## src/rtl/seg7_scan_driver.sv

```systemverilog
// seg7_scan_driver: time-multiplexed NUM_DIGITS 7-segment driver with blank interval; define SEG7_LEADING_ZERO_BLANK_EN to suppress leading zeros
module seg7_scan_driver #(
   parameter int NUM_DIGITS   = 4,
   parameter int REFRESH_DIV  = 50000,
   parameter int BLANK_CYCLES = 2,
   parameter bit ACTIVE_LOW   = 1
) (
   input  logic                    CLK,
   input  logic                    RESET,
   input  logic [4*NUM_DIGITS-1:0] VALUE,
   input  logic [NUM_DIGITS-1:0]   DP_IN,
   input  logic [NUM_DIGITS-1:0]   DIGIT_EN,
   input  logic                    LOAD,
   output logic [6:0]              SEG,
   output logic                    DP,
   output logic [NUM_DIGITS-1:0]   AN,
   output logic                    SLOT_TICK
);
   localparam int PW = REFRESH_DIV > 1 ? $clog2(REFRESH_DIV) : 1;
   localparam int IW = NUM_DIGITS > 1 ? $clog2(NUM_DIGITS) : 1;
   localparam logic [PW-1:0] P_LAST = PW'(REFRESH_DIV - 1);
   localparam logic [IW-1:0] I_LAST = IW'(NUM_DIGITS - 1);
   localparam logic [6:0] SEG_POL = ACTIVE_LOW ? 7'h00 : 7'h7F;
   localparam logic [NUM_DIGITS-1:0] AN_POL = ACTIVE_LOW ? '0 : '1;
   localparam logic DP_POL = !ACTIVE_LOW;
   localparam logic [6:0] SEG_OFF = 7'h7F ^ SEG_POL;
   localparam logic [NUM_DIGITS-1:0] AN_OFF = '1 ^ AN_POL;
   localparam logic DP_OFF = 1'b1 ^ DP_POL;

   typedef enum logic {BLANK, SHOW} phase_e;

   phase_e state_q, state_d;
   logic [PW-1:0] presc_q, presc_d;
   logic [IW-1:0] idx_q, idx_d;
   logic [4*NUM_DIGITS-1:0] sh_val_q, sh_val_d;
   logic [NUM_DIGITS-1:0] sh_dp_q, sh_dp_d;
   logic [6:0] seg_q, seg_d;
   logic dp_q, dp_d;
   logic [NUM_DIGITS-1:0] an_q, an_d;
   logic tick_q, tick_d;
   logic [NUM_DIGITS-1:0] lzb;
   logic [3:0] nib;
   logic lit;

   function automatic phase_e phase_of(input logic [PW-1:0] c);
      return (32'(c) < BLANK_CYCLES) ? BLANK : SHOW;
   endfunction

   function automatic logic [6:0] encode(input logic [3:0] h);
      case (h)
         4'h0: return 7'h40;
         4'h1: return 7'h79;
         4'h2: return 7'h24;
         4'h3: return 7'h30;
         4'h4: return 7'h19;
         4'h5: return 7'h12;
         4'h6: return 7'h02;
         4'h7: return 7'h78;
         4'h8: return 7'h00;
         4'h9: return 7'h18;
         4'hA: return 7'h08;
         4'hB: return 7'h03;
         4'hC: return 7'h46;
         4'hD: return 7'h21;
         4'hE: return 7'h06;
         default: return 7'h0E;
      endcase
   endfunction

`ifdef SEG7_LEADING_ZERO_BLANK_EN
   // a digit is a leading zero while it and every digit above it hold 0 with no lit DP; digit 0 always shows
   always_comb begin
      logic run;
      run = 1'b1;
      lzb = '0;
      for (int i = NUM_DIGITS - 1; i > 0; i--) begin
         run = run & (sh_val_q[4*i +: 4] == 4'h0) & ~sh_dp_q[i];
         lzb[i] = run;
      end
   end
`else
   assign lzb = '0;
`endif

   assign nib = sh_val_q[{idx_q, 2'b00} +: 4];
   assign lit = DIGIT_EN[idx_q] & ~lzb[idx_q];

   // next counters, slot phase and output pattern derived from this cycle's counters
   always_comb begin
      presc_d  = presc_q == P_LAST ? '0 : presc_q + 1'b1;
      idx_d    = presc_q != P_LAST ? idx_q : (idx_q == I_LAST ? '0 : idx_q + 1'b1);
      state_d  = phase_of(presc_d);
      tick_d   = presc_q == P_LAST;
      sh_val_d = LOAD ? VALUE : sh_val_q;
      sh_dp_d  = LOAD ? DP_IN : sh_dp_q;
      an_d     = (state_q == SHOW ? ~(NUM_DIGITS'(1) << idx_q) : '1) ^ AN_POL;
      seg_d    = (state_q == SHOW && lit ? encode(nib) : 7'h7F) ^ SEG_POL;
      dp_d     = (state_q == SHOW && lit ? ~sh_dp_q[idx_q] : 1'b1) ^ DP_POL;
   end

   // state, shadow and registered outputs; reset aborts any slot in progress
   always_ff @(posedge CLK) begin
      if (RESET) begin
         state_q  <= phase_of('0);
         presc_q  <= '0;
         idx_q    <= '0;
         sh_val_q <= '0;
         sh_dp_q  <= '0;
         seg_q    <= SEG_OFF;
         dp_q     <= DP_OFF;
         an_q     <= AN_OFF;
         tick_q   <= 1'b0;
      end else begin
         state_q  <= state_d;
         presc_q  <= presc_d;
         idx_q    <= idx_d;
         sh_val_q <= sh_val_d;
         sh_dp_q  <= sh_dp_d;
         seg_q    <= seg_d;
         dp_q     <= dp_d;
         an_q     <= an_d;
         tick_q   <= tick_d;
      end
   end

   assign SEG       = seg_q;
   assign DP        = dp_q;
   assign AN        = an_q;
   assign SLOT_TICK = tick_q;
endmodule

```

## config.mk

```make
export PLATFORM = asap7
export DESIGN_NAME = seg7_scan_driver
export DESIGN_NICKNAME = d
export VERILOG_FILES = /design/src/rtl/seg7_scan_driver.sv
export SDC_FILE = /design/constraint.sdc
export NUM_CORES = 1
export LEC_CHECK = 0
export ABC_AREA = 1
export BUFFER_PORTS_ARGS = -buffer_cell BUFx2_ASAP7_75t_R
export CAP_MARGIN = 20
export CORE_ASPECT_RATIO = 0.7
export CORE_MARGIN = 1
export CORE_UTILIZATION = 45
export CORNER = WC
export DETAILED_ROUTE_END_ITERATION = 8
export PLACE_DENSITY = 0.69
export SETUP_SLACK_MARGIN = 15.0
export SYNTH_ARGS = -nofsm -noshare
export SYNTH_HDL_FRONTEND = slang
export SYNTH_SLANG_ARGS = --single-unit
export TNS_END_PERCENT = 5
```

## constraint.sdc

```tcl
# times in ps, capacitances in fF
create_clock -name CLK -period 400 [get_ports CLK]
set_input_delay 20 -clock CLK [delete_from_list [all_inputs] [get_ports CLK]]
set_output_delay 20 -clock CLK [all_outputs]
set_load 1 [all_outputs]
```

## After elaboration in Yosys (flattened, before gate mapping)

Memory sizes are Yosys's and may differ from the RTL's. A register that Yosys moved wholly into a read port is not among the register bits.
Cells that the tools add are included.

| storage, ports and cells | value |
|---|---|
| bits in registers | 45 |
| latch bits | 0 |
| memory bits (writable) | 0 |
| bits in read-only memories | 112 |
| logic and storage cells | 36 |
| memories | 1 |

Memory list:

| name | words | width | rd ports | clocked after Yosys merged registers in | write ports | line | RTL |
|---|---|---|---|---|---|---|---|
| (no name shown) | 16 | 7 | 1 | 1 | 0 | 50 | `case (h)` |

| cells by class | value |
|---|---|
| add/subtract/negate cells | 2 |
| multiply operators | 0 |
| div/mod/pow operators | 0 |
| magnitude comparators | 2 |
| eq/ne operators | 3 |
| shifts and indexed selects | 2 |
| multiplexer cells | 9 |
| bitwise gates (word level) | 6 |
| reductions and logical operators | 3 |

Operator list:

| operator | count |
|---|---|
| adder 16 x 1 -> 16 bit (second input constant) | 1 |
| == test 16 bit (second input constant) | 1 |
| < comparator 16 x 2 -> 1 bit (second input constant) | 1 |
| two-way mux 16 bit | 1 |
| inequality test 16 bit (second input constant) | 1 |
| indexed part select 16 x 5 -> 4 bit | 1 |
| binary-select mux 1 bit (select 2 bit) | 3 |
| two-way mux 1 bit | 4 |
| inverter 1 bit | 4 |
| inverter 4 bit | 1 |
| OR reduction 2 bit | 2 |
| << shifter 1 x 2 -> 4 bit (first input constant) | 1 |
| < comparator 2 x 3 -> 1 bit (second input constant) | 1 |
| adder 2 x 1 -> 2 bit (second input constant) | 1 |
| == test 2 bit (second input constant) | 1 |
| two-way mux 2 bit | 1 |
| bitwise AND 1 bit | 1 |
| logical AND 1 bit | 1 |

## Logic depth before layout (Yosys ltp)

Gate-level depths: netlist (run 1).

| logic depth | value |
|---|---|
| depth in word-level cells | 7 |
| depth in mapped cells | 11 |
| mapped depth without buffers | 10 |

## Worst setup path after synthesis (run 1)

Ideal clock, no wire load.

| path | value |
|---|---|
| kind | reg2reg |
| start | register idx_q[1] |
| end | register seg_q[2] (netlist: SEG[2]) |
| library setup time | 29.7 ps |
| data arrival time | 396.6 ps |
| required time | 370.3 ps |
| slack | -26.3 ps |
| stages on the path, launching flop included | 9 |
| buffers on the path | 0 |
| cells stage by stage | DFFHQNx1 > NOR2x2 > NAND2x1 > AND3x2 > NAND2x2 > NAND2x2 > AND3x2 > NOR2x1 > NAND2x2 |

| on the way | value |
|---|---|
| longest elaborated chain between the ends | 7 |
| elaborated cells on any way between the ends | 10 |

RTL lines:

| element | line | RTL |
|---|---|---|
| start: declaration | 34 | `logic [IW-1:0] idx_q, idx_d;` |
| start signal: assignment | 116 | `idx_q <= idx_d;` |
| binary-select mux 1 bit (select 2 bit) | 86 | `assign lit = DIGIT_EN[idx_q] & ~lzb[idx_q];` |
| two-way mux 1 bit (implied by the code) | 86 |  |
| inverter 1 bit | 86 |  |
| bitwise AND 1 bit | 86 |  |
| logical AND 1 bit | 97 | `seg_d = (state_q == SHOW && lit ? encode(nib) : 7'h7F) ^ SEG_POL;` |
| inverter 1 bit (no source line) | - |  |
| OR reduction 2 bit (no source line) | - |  |
| end: declaration | 37 | `logic [6:0] seg_q, seg_d;` |

Several ways; a longest one is shown, not always the timed one. The select of a mux whose other input is x is not followed.
A chain may end at the register's enable or synchronous reset.

## Worst setup path after layout (run 1)

| path | value |
|---|---|
| start | register idx_q[1] |
| end | register seg_q[1] (netlist: SEG[1]) |

Same word-level chain as after synthesis.

==> results of run 1 <==
[synth_stat cells, drive strengths merged]
master and count:
AND2 16, AND3 8, AND4 3, AO21 2
AO22 6, AOI21 10, AOI22 4, BUF 9
DFFHQN 52, INV 55, NAND2 52, NAND3 4
NOR2 42, NOR3 7, OA21 41, OA211 1
OAI21 9, OR3 1, XNOR2 2, XOR2 4
[worst paths after layout]
path                       to      from  depth (start not counted)
setup / recovery       SEG[1]  idx_q[1]                         10
setup reg to reg       SEG[1]  idx_q[1]                         10
hold / removal    sh_val_q[3]  VALUE[3]                          3
hold reg to reg         AN[3]   state_q                          2
[layer usage]
metal  up-vias  routed length [µm]  GRT usage (%)
M1        1261                   -              -
M6           0                   0              0
M2        1582                 344           17.7
M5           0                  18           1.85
M3          98                 326           13.0
M4          25                  60           3.09
M7           -                   0              0
[layout make-up]
type	count	area (µm²)
fill	481	37.2
multi-input combinational	212	22.8
sequential	52	15.2
timing repair buffer	119	8.91
inverter	55	2.64
tap	58	1.69
clock buffer	7	0.744
clock inverter	1	0.0729
[worst reg2reg max path: stages (launching register included)]
cell and delay [ps]:
DFFHQNx2 107, BUFx3 45, NOR2x2 29, NAND2x1 17, AND3x2 31, NAND2x2 37, INVx4 24, NAND2x1 24
AND2x2 39, AOI21x1 20, NAND2x2 19
[flip-flops by register name, summed over array words and instances, names as in the netlist]
register	cells
state_q	1
sh_dp_q	4
sh_val_q	16
AN	4
SEG	7
DP	1
SLOT_TICK	1
presc_q	16
idx_q	2
[stage by stage]
stage	TNS [ps]	area, µm²	setup WS, ps
2_1_floorplan	-19.9	41.3	-10.6
3_3_place_gp	-25.7	47.9	-10.2
3_5_place_dp	-64.7	47.9	-16.8
4_1_cts	-55.8	52.0	-10.6
5_1_grt	-180	52.0	-28.5
6_report	-62.0	52.0	-12.1
[report_power, final]
group	internal, W	total (W)	leakage [nW]	switching (W)
combinational	0.0000232	0.0000454	493	0.0000218
clock	0.0000257	0.0000637	13.1	0.0000379
sequential	0.000126	0.000128	149	0.00000190
[kinds of logic (layout without fill, tap and decap cells)]
kind of cell	count (synthesis)	count (layout)	share of synthesized area, %
compound gates	73	73	19.5
xor+xnor	6	6	2.33
buf+inv	64	182	8.38
flops	52	52	36.8
simple gates	133	133	33.0
[timing repair]
item                                    CTS  global route
pin swaps                                10             2
setup buffers                             3             0
hold buffers                             40             0
resized for setup                         3             2
hold endpoints to repair                 24             0
endpoints found under the setup margin   12            10
==> reports/metrics.cfg, run 1 <==
[power_and_ir_drop]
ir_drop_v = 0.00177
power_w = 0.000237
pwr_density_cell_nw_per_um2 = 4560
p_leak_nw = 655

[floorplanning]
io_pins = 40
die_h_um = 10.0
dieWidth_um = 13.4
initial_core_util_pct = 46.2
core-area_um2 = 89.2
fp.dieArea_um2 = 135
rows = 29

[synth]
synth_area_leaders = DFFHQNx1 (37%), OA21x2 (10%), NAND2x1 (8.9%)
ys_types = 29
postSynthAreaPerCell_um2 = 0.126
seq_area_frac_synth_pct = 36.8
yosysWarnings = 1
yosys.area.top_type_share_pct = 36.8
netlist_area_um2 = 41.2
ys_ff_latch = 52
yosys.area.top_type = DFFHQNx1
synth_fp_nets = 355
synthesis.instances = 328

[finish]
layout_commonest_cell = BUFx2
final_nets = 472
drive_gt1_share_pct = 49.6
fin_util_pct = 58.3
syn_to_final_growth_pct = 26.2
layout.cells.non_filler = 504
final_cell_mix = BUFx2 (111), DFFHQNx1 (51), INVx1 (47)
diodes = 0

[worst_setup_path]
cp_slowest_cell = DFFHQNx2
path_delay_family = simple AND/OR/NAND/NOR gates
path_class = reg -> reg
slowest_delay_ps = 107
crit_chain = BUFx3 > NOR2x2 > NAND2x1 > AND3x2 > NAND2x2 > INVx4 > NAND2x1 > AND2x2 > AOI21x1 > NAND2x2
reg2reg_slack_ps = -12
crit_path_start_kind = flip-flop
crit_arrival_ps = 477
critPathBufInv = 2
critPathMaxFanout = 5
worstSetupEndpointType = flip-flop
required_ps = 465

[run_status]
violations = negative setup slack
outcome = complete, but fails checks

[sta]
tightest_slew_ps = 124
timing.final.crit_share_pct = 103
setup_slack_ps = -12.1
maxSlewHeadroom_pct = 61.2
whs_ps = 5.15
rsz0062_at_grt = true
finalCriticalPeriod_ps = 412
finClkSkew_ps = 6.68
max_freq_mhz = 2430
final-hold-violation-count = 0
finalMaxSlewViolations = 0
finalSetupViolations = 7

[placement]
dpl.hpwl_um = 577
numPlacedInstances = 453
gp_congestion = 0.575
port_buffers = 39

[drt]
dr.pass1.iters = 3
wl_um = 750
postRouteAntennaNets = 0
drt_iter0_drc = 62
drc = 0
vias_per_cell = 5.88
wire_per_inst_um = 1.49
num_vias = 2966

[hold_path]
holdCritPathClass = in -> reg

[clock_network]
clock_latency_ps = 86
cts-buffers-inserted = 5
tritoncts = done
htreeDepth = 2
path_clk_slew_ps = 42
clock-sinks = 52
root_buffer = BUFx4
cts_buffer_depth = 2

[global_routing]
grt_max_degree = 25
overflow = 0
grt_pass1_vias = 2822
grt_pass1_wl_mm = 1.25
track_usage_pct = 7.28

[flow_run]
maxCapViolations = 0

No activity file was read; power rests on OpenSTA's default activity.
==> run 2, diff against run 1 <==
--- a/config.mk
+++ b/config.mk
@@ -15,2 +15,4 @@
 export DETAILED_ROUTE_END_ITERATION = 8
+export GPL_TIMING_DRIVEN = 0
+export HOLD_SLACK_MARGIN = 6.0
 export PLACE_DENSITY = 0.69
==> constraint.sdc (replaced) <==
# times in ps, capacitances in fF
create_clock -name CLK -period 400 [get_ports CLK]
set_input_delay 80 -clock CLK [delete_from_list [all_inputs] [get_ports CLK]]
set_output_delay 80 -clock CLK [all_outputs]
set_load 1 [all_outputs]
==> run 2 against run 1 <==
  * The flow still finishes with violations (negative setup slack)
  * Total power fell by 1.8%
  * Clock power rose by 3%
  * Die area did not move
  * Register-to-register slack got worse by 11 ps
  * Final area fell by 8.1%
  * Count of clock-buffer cells in the layout did not move
  * Critical path depth did not move
  * Worst hold slack improved by 20 ps
  * Non-clock buffer count fell by 60
  * Largest cell class unchanged
==> reports/metrics.cfg, run 2 (synthesis gave the netlist of run 1 again) <==
[run_status]
outcome = complete, but fails checks
violations = negative setup slack

[clock_network]
htreeDepth = 2
tritoncts = done
clock_latency_ps = 83
root_buffer = BUFx4
clock-sinks = 52
postCtsHoldBufs = 0
path_clk_slew_ps = 44
cts_buffer_depth = 2
cts-buffers-inserted = 5

[finish]
diodes = 0
fin_util_pct = 53.6
layout_commonest_cell = BUFx2
drive_gt1_share_pct = 42.0
stdcell_area_um2 = 47.8
final_nets = 412
syn_to_final_growth_pct = 16.0
n_fill_cell = 499
final_cell_mix = BUFx2 (58), DFFHQNx1 (51), INVx1 (48)

[floorplanning]
dieWidth_um = 13.4
initial_core_util_pct = 46.2
fp.dieArea_um2 = 135
die_h_um = 10.0
rows = 29
core-area_um2 = 89.2
io_pins = 40

[sta]
finalCriticalPeriod_ps = 423
whs_ps = 24.8
max_freq_mhz = 2370
finalSetupViolations = 8
finClkSkew_ps = 6.01
final-hold-violation-count = 0
setup_slack_ps = -22.6
tns_ps = -134
rsz0062_at_grt = true
maxSlewHeadroom_pct = 70.9
tightest_slew_ps = 93.2
timing.final.crit_share_pct = 106
finalMaxSlewViolations = 0

[global_routing]
grt_pass1_vias = 2498
grt_max_degree = 16
overflow = 0
track_usage_pct = 6.57
grt_pass1_wl_mm = 1.13

[power_and_ir_drop]
power_frac_seq_pct = 55.1
p_sw_w = 0.0000587
p_leak_nw = 585
switching_share_pct = 25.2
p_int_w = 0.000173
p_comb_share_pct = 16.8
pwr_density_cell_nw_per_um2 = 4870
clockPowerShare_pct = 28.1
ir_drop_v = 0.00173

[worst_setup_path]
rr_worst_depth = 10
crit_path_start_kind = flip-flop
path_class = reg -> reg
critPathMaxFanout = 5
crit_arrival_ps = 488
worstSetupEndpointType = flip-flop
required_ps = 465

[placement]
port_buffers = 39
place_area_um2 = 45.8
dpl.hpwl_um = 539
gp_congestion = 0.576

[hold_path]
holdCritPathClass = in -> reg
whs_path_depth = 2

[drt]
postRouteAntennaNets = 0
wl_um = 677
dr.pass1.iters = 5
num_vias = 2673
drc = 0
wire_per_inst_um = 1.52
drt_iter0_drc = 21
vias_per_cell = 6.02

[flow_run]
maxCapViolations = 0

## run 2: cell types whose count changed in the layout (fill, tap and decap cells not counted), sizes merged
cell / change
BUF: -60
## run 2: final cells by class
cell class,instances,area (µm²),area share (%)
Multi-Input combinational cell,212,23.0,48.0
Sequential cell,52,15.2,31.7
Clock buffer,7,0.787,1.65
Timing Repair Buffer,50,3.66,7.65
Inverter,55,2.64,5.52
Clock inverter,1,0.0729,0.152
Buffer,9,0.846,1.77
Tap cell,58,1.69,3.54
## run 2: stage by stage
step	setup WS (ps)	power (W)	cells
global placement	-38.6	0.000171	425
CTS	-23.5	0.000234	444
global route	-37.2	0.000240	444
detailed placement	-43.0	0.000171	425
floorplan	-10.6	0.000164	328
finish	-22.6	0.000233	444
## run 2: worst paths after layout
kind,start,end,slack (ps)
max reg2reg,idx_q[1],SEG[1],-23
min,VALUE[2],sh_val_q[2],25
max,idx_q[1],SEG[1],-23
min reg2reg,state_q,AN[2],104
## run 2: power groups by stage
stage | registers [W] | logic, W | clock network (W)
2_1_floorplan | 0.000133 | 0.0000301 | 0
3_3_place_gp | 0.000134 | 0.0000372 | 0
3_5_place_dp | 0.000134 | 0.0000374 | 0
4_1_cts | 0.000128 | 0.0000394 | 0.0000667
5_1_grt | 0.000128 | 0.0000412 | 0.0000701
6_report | 0.000128 | 0.0000392 | 0.0000654
## run 2: layer usage
layer  share of wire [%]  routed length (µm)  track usage [%]  vias up
M1                     -                   -                -     1141
M2                    49                 331             17.4     1387
M3                    40                 272             10.7      124
M4                   7.8                  53             2.26       21
M5                   2.8                  19             1.88        0
M6                     0                   0                0        0
M7                     0                   0                0        -
## run 2: critical path: stages, from the launching register on
cell	delay, ps
DFFHQNx2	130
INVx2	31
NOR2x2	27
NAND2x1	20
AND3x2	47
NAND2x2	31
NAND2x2	39
NAND2x2	24
INVx2	15
AOI21x1	18
NAND2x2	19
## run 2: repair_timing
action | in CTS | in global routing
pin swaps | 8 | 5
setup buffers | 11 | 0
cloned | 0 | 0
gates resized for setup | 5 | 2
endpoints found under the setup margin | 14 | 10
